<file path="config.mk">
export PLATFORM = asap7
export DESIGN_NAME = pipeline_ctrl
export DESIGN_NICKNAME = d
export VERILOG_FILES = /design/src/rtl/pipeline_ctrl.sv
export SDC_FILE = /design/constraint.sdc
export NUM_CORES = 1
export LEC_CHECK = 0
export BUFFER_PORTS_ARGS = -buffer_cell BUFx2_ASAP7_75t_R
export CAP_MARGIN = 20
export CELL_PAD_IN_SITES_DETAIL_PLACEMENT = 0
export CELL_PAD_IN_SITES_GLOBAL_PLACEMENT = 1
export CORE_MARGIN = 3
export CORE_UTILIZATION = 35
export CORNER = BC
export CTS_CLUSTER_SIZE = 8
export DETAILED_ROUTE_END_ITERATION = 10
export HOLD_SLACK_MARGIN = 8.0
export PLACE_DENSITY_LB_ADDON = 0.1
export SYNTH_ARGS = -nofsm -noshare
export SYNTH_HDL_FRONTEND = slang
export SYNTH_SLANG_ARGS = --single-unit
</file>
<file path="constraint.sdc">
# times in ps, capacitances in fF
create_clock -name clk -period 506 [get_ports clk]
set_input_delay 101.2 -clock clk [delete_from_list [all_inputs] [get_ports clk]]
set_output_delay 101.2 -clock clk [all_outputs]
set_load 0.5 [all_outputs]
</file>
<file path="src/rtl/pipeline_ctrl.sv">
// Control-word pipeline (ID/EX, EX/MEM, MEM/WB) with load-use stall, branch squash,
// EX operand forwarding selects and saturating stall/flush event counters.
module pipeline_ctrl #(
  parameter int unsigned RA_W  = 5,
  parameter int unsigned CNT_W = 16
) (
  input  logic             clk,
  input  logic             rst_n,
  input  logic             id_valid,
  input  logic [8:0]       id_ctrl,
  input  logic [RA_W-1:0]  id_rs,
  input  logic [RA_W-1:0]  id_rt,
  input  logic [RA_W-1:0]  id_rd,
  input  logic             ex_taken,
  output logic             ex_regdst,
  output logic             ex_alusrc,
  output logic [1:0]       ex_aluop,
  output logic             ex_branch,
  output logic             mem_memread,
  output logic             mem_memwrite,
  output logic             wb_memtoreg,
  output logic             wb_regwrite,
  output logic [RA_W-1:0]  wb_wreg,
  output logic [1:0]       fwd_a,
  output logic [1:0]       fwd_b,
  output logic             stall,
  output logic             flush_ifid,
  output logic [CNT_W-1:0] stall_cnt,
  output logic [CNT_W-1:0] flush_cnt
);

  localparam logic [CNT_W-1:0] CntMax = {CNT_W{1'b1}};
  localparam logic [CNT_W-1:0] CntOne = {{(CNT_W-1){1'b0}}, 1'b1};

  // Control word layout: {regdst, alusrc, memtoreg, regwrite, memread, memwrite, branch, aluop}
  logic [8:0]      ex_ctrl_q, ex_ctrl_d;
  logic [RA_W-1:0] ex_rs_q, ex_rt_q, ex_rd_q;
  logic            mem_memtoreg_q, mem_regwrite_q, mem_memread_q, mem_memwrite_q;
  logic [RA_W-1:0] mem_wreg_q;
  logic            wb_memtoreg_q, wb_regwrite_q;
  logic [RA_W-1:0] wb_wreg_q;
  logic [CNT_W-1:0] stall_cnt_q, flush_cnt_q;

  logic            uses_rt, load_use, ex_memread;
  logic [RA_W-1:0] ex_wreg;

  assign ex_memread = ex_ctrl_q[4];
  assign ex_wreg    = ex_ctrl_q[8] ? ex_rd_q : ex_rt_q;
  assign uses_rt    = id_ctrl[8] | id_ctrl[3] | id_ctrl[2];

  always_comb begin
    load_use   = ex_memread & (ex_rt_q != '0) & id_valid &
                 ((ex_rt_q == id_rs) | (uses_rt & (ex_rt_q == id_rt)));
    flush_ifid = ex_ctrl_q[2] & ex_taken;
    // A taken branch squashes ID anyway, so holding it would be pointless.
    stall      = load_use & ~flush_ifid;
    ex_ctrl_d  = (id_valid & ~stall & ~flush_ifid) ? id_ctrl : 9'd0;
  end

  always_comb begin
    fwd_a = 2'b00;
    fwd_b = 2'b00;
    if (mem_regwrite_q && mem_wreg_q != '0 && mem_wreg_q == ex_rs_q) begin
      fwd_a = 2'b10;
    end else if (wb_regwrite_q && wb_wreg_q != '0 && wb_wreg_q == ex_rs_q) begin
      fwd_a = 2'b01;
    end
    if (mem_regwrite_q && mem_wreg_q != '0 && mem_wreg_q == ex_rt_q) begin
      fwd_b = 2'b10;
    end else if (wb_regwrite_q && wb_wreg_q != '0 && wb_wreg_q == ex_rt_q) begin
      fwd_b = 2'b01;
    end
  end

  always_ff @(posedge clk or negedge rst_n) begin
    if (!rst_n) begin
      ex_ctrl_q      <= '0;
      ex_rs_q        <= '0;
      ex_rt_q        <= '0;
      ex_rd_q        <= '0;
      mem_memtoreg_q <= 1'b0;
      mem_regwrite_q <= 1'b0;
      mem_memread_q  <= 1'b0;
      mem_memwrite_q <= 1'b0;
      mem_wreg_q     <= '0;
      wb_memtoreg_q  <= 1'b0;
      wb_regwrite_q  <= 1'b0;
      wb_wreg_q      <= '0;
      stall_cnt_q    <= '0;
      flush_cnt_q    <= '0;
    end else begin
      ex_ctrl_q      <= ex_ctrl_d;
      ex_rs_q        <= id_rs;
      ex_rt_q        <= id_rt;
      ex_rd_q        <= id_rd;
      mem_memtoreg_q <= ex_ctrl_q[6];
      mem_regwrite_q <= ex_ctrl_q[5];
      mem_memread_q  <= ex_ctrl_q[4];
      mem_memwrite_q <= ex_ctrl_q[3];
      mem_wreg_q     <= ex_wreg;
      wb_memtoreg_q  <= mem_memtoreg_q;
      wb_regwrite_q  <= mem_regwrite_q;
      wb_wreg_q      <= mem_wreg_q;
      if (stall && stall_cnt_q != CntMax) stall_cnt_q <= stall_cnt_q + CntOne;
      if (flush_ifid && flush_cnt_q != CntMax) flush_cnt_q <= flush_cnt_q + CntOne;
    end
  end

  assign ex_regdst    = ex_ctrl_q[8];
  assign ex_alusrc    = ex_ctrl_q[7];
  assign ex_branch    = ex_ctrl_q[2];
  assign ex_aluop     = ex_ctrl_q[1:0];
  assign mem_memread  = mem_memread_q;
  assign mem_memwrite = mem_memwrite_q;
  assign wb_memtoreg  = wb_memtoreg_q;
  assign wb_regwrite  = wb_regwrite_q;
  assign wb_wreg      = wb_wreg_q;
  assign stall_cnt    = stall_cnt_q;
  assign flush_cnt    = flush_cnt_q;

endmodule

</file>
# Word-level counts from Yosys, hierarchy flattened

Cells that the tools add are included.
Widths: inputs -> output; s select.

Output and inout port bits: 52
Memory bits (read-only): 0
RAM bits: 0
Word-level logic and storage cells: 54
Input port bits: 28
Latch bits: 0
Register bits after elaboration: 72
Memories kept: 0

$lt $le $gt $ge: 0
Add/subtract/negate cells: 2
Reduce and logical (&&, ||, !) cells: 11
Shifts and indexed selects: 0
Div/mod/pow operators: 0
Equal/unequal tests: 8
Bitwise operators: 13
Multipliers: 0
Multiplexer cells: 6

Operators with widths:

| cell                  | count |
|---|---|
| $add 16x1->16 const B | 2 |
| $ne 16x16->1 const B  | 2 |
| $eq 5x5->1            | 6 |
| $reduce_bool 5->1     | 3 |
| $mux 9                | 1 |
| $and 1x1->1           | 8 |
| $logic_and 1x1->1     | 8 |
| $mux 5                | 1 |
| $mux 2                | 2 |
| $or 1x1->1            | 3 |
| $mux 1                | 2 |
| $not 1->1             | 2 |

# Longest topological paths before layout

Gate-level depths: netlist (run 1).

Depth after elaboration: 10
Depth in mapped cells: 7
Depth with buffers taken out: 5

# Worst setup path before layout (run 1)

Ideal clock, no wire load.

Kind: in2out
From: input port id_rs[2]
To: output port stall
Buffers on the path: 1
Stages on the path: 5
Arrival time: 209.9 ps
Setup slack: 194.9 ps
Required time: 404.8 ps
Cells stage by stage: XOR2x2 -> AND5x1 -> AO21x2 -> BUFx3 -> AND2x2

Longest elaborated chain between the ends: 4

Ends and longest elaborated chain:

| what               | line | text |
|---|---|---|
| start: declaration | 11   | `input logic [RA_W-1:0] id_rs,` |
| $eq 5x5->1         | 53   | `((ex_rt_q == id_rs) \| (uses_rt & (ex_rt_q == id_rt)));` |
| $or 1x1->1         | 53   |  |
| $and 1x1->1        | 52   | `load_use = ex_memread & (ex_rt_q != '0) & id_valid &` |
| $and 1x1->1        | 56   | `stall = load_use & ~flush_ifid;` |
| end: declaration   | 26   | `output logic stall,` |

Every way passes these cells.

# Final worst setup path (run 1)

From: register ex_rt_q[4]
To: output port stall

Longest elaborated chain between the ends: 5
Elaborated cells between the ends (all ways): 9
Those cells by class: eq/ne (2); bitwise (6); reduce/logical (1)

Ends and longest elaborated chain:

| what                                            | line   | text |
|---|---|---|
| start: declaration                              | 37     | `logic [RA_W-1:0] ex_rs_q, ex_rt_q, ex_rd_q;` |
| start signal: assignment                        | 94     | `ex_rt_q <= id_rt;` |
| $eq 5x5->1 or $reduce_bool 5->1 (tied branches) | 53, 52 |  |
| $and 1x1->1 (on tied branches)                  | 53, 52 |  |
| $or 1x1->1 or $and 1x1->1 (tied branches)       | 53, 52 |  |
| $and 1x1->1 *                                   | 52     |  |
| $and 1x1->1 *                                   | 56     |  |

Every way passes the cells marked *; elsewhere a longest branch is shown, timed or not.

==> results_dict.tcl, run 1 <==
set metrics [dict create \
    synth_cell_type_count 31 \
    cts_repair_resize_count 0 \
    core-area_um2 144 \
    drc 0 \
    use_m4_pct 2.88 \
    power.density_nw_per_um2 9220 \
    clk_pin_slew_ps 17 \
    dr.first_iter.drc_count 35 \
    ys_ff_latch 72 \
    hpwlAfterDp_um 902 \
    slew_headroom_pct 62.1 \
    cp-start-kind "flip-flop" \
    rsz0062_at_grt "no" \
    grt_max_degree 38 \
    synth_area_um2 52.0 \
    via_count 3245 \
    use_m3_pct 7.27 \
    hold_class "flip-flop to flip-flop" \
    crit_type "flip-flop to output port" \
    finalCritPeriodShare_pct 68.2 \
    ctsHoldBuffers 0 \
    worst_pin_slew_ps 121 \
    synth.most_common_cell "DFFASRHQNx1" \
    leakagePower_uw 0.0337 \
    finClkSkew_ps 3.29 \
    async_flop_share_pct 100 \
    fin_nets 497 \
    syn2layout_area_growth_pct 23.8 \
    fin_crit_ps 345 \
    yosysTopAreaCellShare_pct 52.5 \
    synth_seq_area_share_pct 52.5 \
    grt_overflow_total 0 \
    fp.dieH_um 18.2 \
    timing.fmax_mhz 2900 \
    yosys_warnings 1 \
    io_buffers 79 \
    final_cells 562 \
    post-cts-setup-buffers 0 \
    groute.usage.overall_pct 4.29 \
    grt_pass1_wl_um 1730 \
    setup_viol 0 \
    pre_cts_ws_ps 169 \
    use_m2_pct 8.58 \
    p_comb_share_pct 29.0 \
    grt-busiest-layer "M2" \
    p_sw_uw 194 \
    p_sw_share_pct 32.8 \
    final_max_slew_viol_count 0 \
    crit_required_ps 405 \
    vias_per_cell 5.77 \
    ys.flop_type "DFFASRHQNx1" \
    endpoint_kind "output port" \
    layout_setup_ws_ps 161 \
    synth_cells 320 \
    fin_tns_setup_ps 0 \
    hold_viol 0 \
    cp_slowest_cell "DFFASRHQNx1" \
    fillers 795 \
    place_congestion 0.512 \
    worstSkewPairLatency_ps 48 \
    irDropWorstVdd_v 0.00210 \
    seqPwrFrac_pct 42.5 \
    dieArea_um2 331 \
    yosysTopAreaCell "DFFASRHQNx1" \
    io_pins 80 \
    root_buffer "BUFx4" \
    cts_buffers 9 \
    htree_levels 3 \
    whs_ps 29.0 \
    cts_sinks 72 \
    max_cap_violations 0 \
    cts_buffer_depth 2 \
    antenna_cells 0 \
    synth.area.top_cells "DFFASRHQNx1 (52%), XNOR2x2 (9.3%), INVx1 (5.3%)" \
    die_x_um 18.2 \
    cts_tree "done" \
    dr.pass1.iters 2 \
    drive_gt1_share_pct 39.0 \
    power_frac_clock_pct 28.5 \
    grt_pass1_vias 3050 \
    slowest_delay_ps 65 \
    cp_cell_sequence "XOR2x2, AND5x1, AO21x2, AND2x2, BUFx2" \
    wl_per_cell_um 2.03 \
    start_util_pct 36.0 \
    avgSynthCellArea_um2 0.162 \
    placed_cells 546 \
    critical_path_arrival_ps 244 \
    p_int_uw 399 \
    ant_nets 0 \
    cp_max_fo 16 \
    status "completed" \
    drt_wl_total_um 1140 \
    floorplan.rows 44 \
    netlist_top_cells_count "DFFASRHQNx1 (72), INVx1 (63), XNOR2x2 (30), AND2x2 (18), XOR2x2 (16)" \
]
per-stage QoR:
stage	power [µW]	utilization [%]	area, µm²
final	593	44.6	64.4
after global placement	432	43.2	62.4
after detailed placement	433	43.2	62.4
after CTS	602	44.6	64.4
after floorplan	388	-	55.1
after global routing	618	44.6	64.4
metal layers:
| metal | vias to the layer above | wire (µm) |
|---|---|---|
| M7 | - | 0 |
| M6 | 0 | 0 |
| M5 | 0 | 96 |
| M4 | 58 | 129 |
| M3 | 145 | 477 |
| M2 | 1810 | 436 |
| M1 | 1232 | - |
path summary, 6_finish.rpt:
check | start | to | slack [ps] | depth (start not counted)
setup reg to reg | stall_cnt[3] | stall_cnt[4] | 267 | 5
hold / removal | ex_ctrl_q[3] | mem_memwrite | 29 | 1
max in group asynchronous | rst_n | ex_ctrl_q[3] | 347 | 2
min in group asynchronous | rst_n | stall_cnt[5] | 72 | 1
hold reg to reg | ex_ctrl_q[3] | mem_memwrite | 29 | 1
setup / recovery | ex_rt_q[4] | stall | 161 | 5
critical path, delay by kind of cell (launching register included):
kind,cells,cell delay (ps)
buffers and inverters,1,12
DFF,1,65
xor gates and xnor gates,1,34
and+or+nand+nor,2,52
AOI/OAI and AO/OA,1,30
flip-flops by register name (all words and copies together), names as in the netlist, 5 cells and up:
signal      flops
ex_rt_q         5
flush_cnt      16
ex_rs_q         5
ex_ctrl_q       9
mem_wreg_q      5
stall_cnt      16
ex_rd_q         5
wb_wreg         5
kinds of logic (layout without fill, tap and decap cells):
family	after synthesis	in the layout	share of synthesized area, %
and+or+nand+nor	98	98	19.0
buffers and inverters	76	159	7.43
DFF	72	72	52.5
xor gates and xnor gates	54	54	16.9
AOI/OAI and AO/OA	19	19	4.07
other	1	72	0.0841
layout make-up:
class                           instances  area [µm²]  area share (%)
Sequential cell                        72        27.3            42.4
Multi-Input combinational cell        171        20.8            32.3
Timing Repair Buffer                   80        5.85            9.08
Tie cell                               72        3.15            4.89
Inverter                               63        2.76            4.28
Tap cell                               88        2.57            3.99
Clock buffer                           13        1.74            2.69
Clock inverter                          3       0.248           0.385
power by group through the flow:
stage,Combinational [µW],Clock [µW],Sequential (µW)
finish,172,169,252
global route,183,180,255
CTS,176,173,253
detailed placement,175,0,258
global placement,175,0,258
floorplan,139,0,248
layout by cell type (no fill, tap or decap):
master,n
AND4x2,7
AND3x1,4
OR3x4,1
OR3x1,11
OR4x2,1
AOI21x1,9
OA211x2,2
OR4x1,11
AND4x1,8
INVx3,2
NOR2x1,6
AND5x1,3
OAI21x1,3
BUFx8,2
XNOR2x2,30
XNOR2x1,8
AND3x2,6
XOR2x2,16
INVx1,63
INVx5,1
OR2x2,4
BUFx12,2
TIEHIx1,72
BUFx3,1
OR5x1,5
OR3x2,1
AO21x2,1
BUFx2,79
DFFASRHQNx1,72
BUFx4,9
AO21x1,2
OA21x2,2
NAND2x1,6
AND2x2,18
NOR3x1,6
(Power assumes the default switching activity.)
==> run 2, diff against run 1 <==
==> constraint.sdc (replaced) <==
# times in ps, capacitances in fF
create_clock -name clk -period 350 [get_ports clk]
set_input_delay 70 -clock clk [delete_from_list [all_inputs] [get_ports clk]]
set_output_delay 70 -clock clk [all_outputs]
set_load 0.5 [all_outputs]
==> run 2 against run 1 <==
Via count decreased by 1.4%. Sequential power rose by 45%. Largest cell class unchanged. Clock-buffer cell count decreased by 2. Global-route usage is 0.094 points lower. Routed wire length fell by 1.5%. Critical endpoint unchanged. Highest routed layer unchanged.
==> results_dict.tcl, run 2 (synthesis results as in run 1) <==
set metrics [dict create \
    drc 0 \
    wl_per_cell_um 2.00 \
    endpoint_kind "output port" \
    wl_m2_um 418 \
    setup_viol 0 \
    timing.fmax_mhz 3170 \
    dr.first_iter.drc_count 52 \
    grt-busiest-layer "M2" \
    final_cell_mix "BUFx2 (79), DFFASRHQNx1 (72), TIEHIx1 (72)" \
    status "completed" \
    cts_buffers 9 \
    m3_length_um 476 \
    dieArea_um2 331 \
    final_common_cell "BUFx2" \
    power.density_nw_per_um2 13100 \
    worst_pin_slew_ps 159 \
    floorplan.rows 44 \
    io_buffers 79 \
    rrSetupSlack_ps 110 \
    clk_pin_slew_ps 18 \
    io_pins 80 \
    syn2layout_area_growth_pct 23.6 \
    groute.usage.overall_pct 4.20 \
    leakagePower_uw 0.0336 \
    fin_tns_setup_ps 0 \
    antenna_cells 0 \
    fin_nets 497 \
    irDropWorstVdd_v 0.00286 \
    post-cts-setup-buffers 0 \
    max_cap_violations 0 \
    rsz0062_at_grt "no" \
    use_m3_pct 7.21 \
    core-area_um2 144 \
    fin_crit_ps 315 \
    power.total_uw 841 \
    crit_required_ps 280 \
    place_congestion 0.509 \
    drt_wl_total_um 1120 \
    final_max_slew_viol_count 0 \
    cts_buffer_depth 2 \
    root_buffer "BUFx4" \
    ctsHoldBuffers 0 \
    fp.dieH_um 18.2 \
    cp_max_fo 16 \
    finalCritPeriodShare_pct 90.0 \
    hold_class "input pin to flip-flop" \
    cts_repair_resize_count 0 \
    cts_sinks 72 \
    grt_pass1_wl_um 1680 \
    critical_path_arrival_ps 245 \
    via_count 3199 \
    hpwlAfterDp_um 899 \
    crit_type "flip-flop to output port" \
    start_util_pct 36.0 \
    die_x_um 18.2 \
    worstSkewPairLatency_ps 48 \
    hold_viol 0 \
    use_m4_pct 2.91 \
    cp-start-kind "flip-flop" \
    cts_tree "done" \
    dr.pass1.iters 2 \
    finClkSkew_ps 3.15 \
    grt_pass1_vias 2983 \
    vias_per_cell 5.69 \
    use_m2_pct 8.15 \
    utilization_pct 44.5 \
    hold_depth 1 \
    grt_overflow_total 0 \
    grt_max_degree 48 \
    wl_m4_um 132 \
    drive_gt1_share_pct 39.0 \
    htree_levels 3 \
    ant_nets 0 \
    rr_worst_depth 5 \
    slew_headroom_pct 50.2 \
]
==> run 2: critical path: stages (launching register included) <==
cell and delay, ps:
DFFASRHQNx1 64, XOR2x2 34, AND5x1 33, AO21x2 30, AND2x2 19, BUFx2 12
==> run 2: final timing paths <==
kind / start / endpoint
max: ex_rt_q[4] / stall
min: id_rd[3] / ex_rd_q[3]
max reg2reg: stall_cnt[2] / stall_cnt[7]
min reg2reg: mem_memtoreg_q / wb_memtoreg
max in group asynchronous: rst_n / mem_wreg_q[3]
min in group asynchronous: rst_n / stall_cnt[6]
==> run 2: layout make-up <==
| type | count | area, µm² |
|---|---|---|
| sequential | 72 | 27.3 |
| clock inverter | 5 | 0.437 |
| fill | 779 | 80.1 |
| tap | 88 | 2.57 |
| clock buffer | 11 | 1.39 |
| tie | 72 | 3.15 |
| timing repair buffer | 80 | 5.90 |
| multi-input combinational | 171 | 20.8 |
| inverter | 63 | 2.76 |
==> run 2: metrics by stage <==
| step | instances | area [µm²] | hold WS (ps) | worst slack, ps |
|---|---|---|---|---|
| final | 562 | 64.3 | 19.3 | 34.9 |
| after detailed placement | 546 | 62.5 | 31.4 | 75.3 |
| after global placement | 546 | 62.5 | 31.2 | 75.8 |
| after CTS | 562 | 64.3 | 16.9 | 31.0 |
| after floorplan | 391 | 55.1 | 30.8 | 101 |
| after global routing | 562 | 64.3 | 15.2 | 23.6 |
==> run 2: routing by layer <==
| metal | share of wire, % | vias to the layer above |
|---|---|---|
| M1 | - | 1228 |
| M2 | 37 | 1764 |
| M3 | 42 | 147 |
| M4 | 12 | 60 |
| M5 | 8.5 | 0 |
| M6 | 0 | 0 |
| M7 | 0 | - |
==> run 2: report_power, final <==
group	leakage, µW	internal, µW	switching [µW]
Clock	0.00147	109	118
Sequential	0.00843	308	56.9
Combinational	0.0237	138	110
Total	0.0336	556	285
==> run 3, diff against run 2 <==
==> constraint.sdc (replaced) <==
# times in ps, capacitances in fF
create_clock -name clk -period 370 [get_ports clk]
set_input_delay 74 -clock clk [delete_from_list [all_inputs] [get_ports clk]]
set_output_delay 74 -clock clk [all_outputs]
set_load 0.5 [all_outputs]
==> run 3 against run 2 <==
Total power is 4.6% lower. Critical path type unchanged. Critical endpoint unchanged. Worst hold slack improved by 4.8 ps. Die area did not move.
==> results_dict.tcl, run 3 (synthesis results as in run 1) <==
set metrics [dict create \
    io_buffers 79 \
    post-cts-setup-buffers 0 \
    crit_required_ps 296 \
    finClkSkew_ps 2.70 \
    max_cap_violations 0 \
    rr_worst_depth 5 \
    leakagePower_uw 0.0336 \
    core-area_um2 144 \
    dr.first_iter.drc_count 25 \
    power.density_nw_per_um2 12500 \
    via_count 3212 \
    worst_pin_slew_ps 158 \
    crit_type "flip-flop to output port" \
    timing.fmax_mhz 3120 \
    slowest_delay_ps 64 \
    drive_gt1_share_pct 39.0 \
    drt_wl_total_um 1140 \
    fin_tns_setup_ps 0 \
    floorplan.rows 44 \
    cts_sinks 72 \
    cp_max_fo 16 \
    cpLargestDelayFamily "flip-flops" \
    syn2layout_area_growth_pct 23.8 \
    dr.pass1.iters 4 \
    cp-start-kind "flip-flop" \
    ant_nets 0 \
    irDropWorstVdd_v 0.00338 \
    grt_overflow_total 0 \
    rsz0062_at_grt "no" \
    fp.dieH_um 18.2 \
    cts_buffer_depth 2 \
    drc 0 \
    hold_depth 1 \
    grt_pass1_wl_um 1710 \
    critical_path_arrival_ps 247 \
    io_pins 80 \
    die_x_um 18.2 \
    htree_levels 3 \
    cts_buffers 9 \
    setup_viol 0 \
    cts_repair_resize_count 0 \
    wl_per_cell_um 2.03 \
    final_max_slew_viol_count 0 \
    fin_nets 497 \
    groute.usage.overall_pct 4.25 \
    ctsHoldBuffers 0 \
    clk_pin_slew_ps 17 \
    cts_tree "done" \
    crit_cells 5 \
    grt_max_degree 45 \
    utilization_pct 44.6 \
    place_congestion 0.513 \
    wl_m4_um 144 \
    grt_pass1_vias 3043 \
    cp_slowest_cell "DFFASRHQNx1" \
    vias_per_cell 5.72 \
    finalCritPeriodShare_pct 86.7 \
    final_common_cell "BUFx2" \
    cp_cell_sequence "XOR2x2, AND5x1, AO21x2, AND2x2, BUFx2" \
    hold_viol 0 \
    hpwlAfterDp_um 905 \
    start_util_pct 36.0 \
    antenna_cells 0 \
    cp.buffers_inverters 1 \
    final_cell_mix "BUFx2 (80), DFFASRHQNx1 (72), TIEHIx1 (72)" \
    whs_ps 24.1 \
    worstSkewPairLatency_ps 47 \
    fillers 778 \
    fin_crit_ps 321 \
    root_buffer "BUFx4" \
    dieArea_um2 331 \
    m3_length_um 482 \
    endpoint_kind "output port" \
    slew_headroom_pct 50.6 \
    power.total_uw 802 \
    status "completed" \
    hold_class "input pin to flip-flop" \
    wl_m2_um 418 \
]
run 3: cell count changes in the layout (fill, tap and decap cells not counted):
cell and delta:
BUFx8 +1, INVx5 -1, BUFx2 +1, INVx3 -1
run 3: cell type report:
class                   count  area [µm²]  share of cell area (%)
multi-input cells         171        20.8                    32.3
clock buffers              13        1.63                    2.54
tie cells                  72        3.15                    4.89
inverters                  63        2.76                    4.28
well taps                  88        2.57                    3.99
repair buffers             80        5.90                    9.18
flip-flops and latches     72        27.3                    42.4
clock inverters             3       0.262                   0.408
run 3: where the power goes:
| group | switching [µW] | leakage, µW | internal [µW] |
|---|---|---|---|
| Combinational | 105 | 0.0237 | 131 |
| Sequential | 53.4 | 0.00843 | 292 |
| Clock | 106 | 0.00153 | 115 |
| Total | 265 | 0.0336 | 538 |
run 3: stage by stage:
step / worst slack, ps / instance area [µm²] / instances
floorplan: 113 / 55.1 / 391
global placement: 88.1 / 62.5 / 546
detailed placement: 87.5 / 62.5 / 546
CTS: 46.4 / 64.4 / 562
global route: 38.3 / 64.4 / 562
finish: 49.4 / 64.4 / 562
run 3: worst paths after layout:
kind                               from        endpoint  slack [ps]
setup reg to reg           stall_cnt[3]    stall_cnt[5]         131
hold / removal                 id_rd[0]      ex_rd_q[0]          24
min in group asynchronous         rst_n    stall_cnt[6]          51
max in group asynchronous         rst_n    mem_memwrite         234
hold reg to reg            ex_ctrl_q[6]  mem_memtoreg_q          30
setup / recovery             ex_rt_q[4]           stall          49
run 3: routing by layer:
metal,GRT usage [%],up-vias,part of all wire [%]
M7,0,-,0
M6,0,0,0
M5,2.19,0,8.2
M4,3.50,53,13
M3,7.41,162,42
M2,8.05,1767,37
M1,-,1230,-
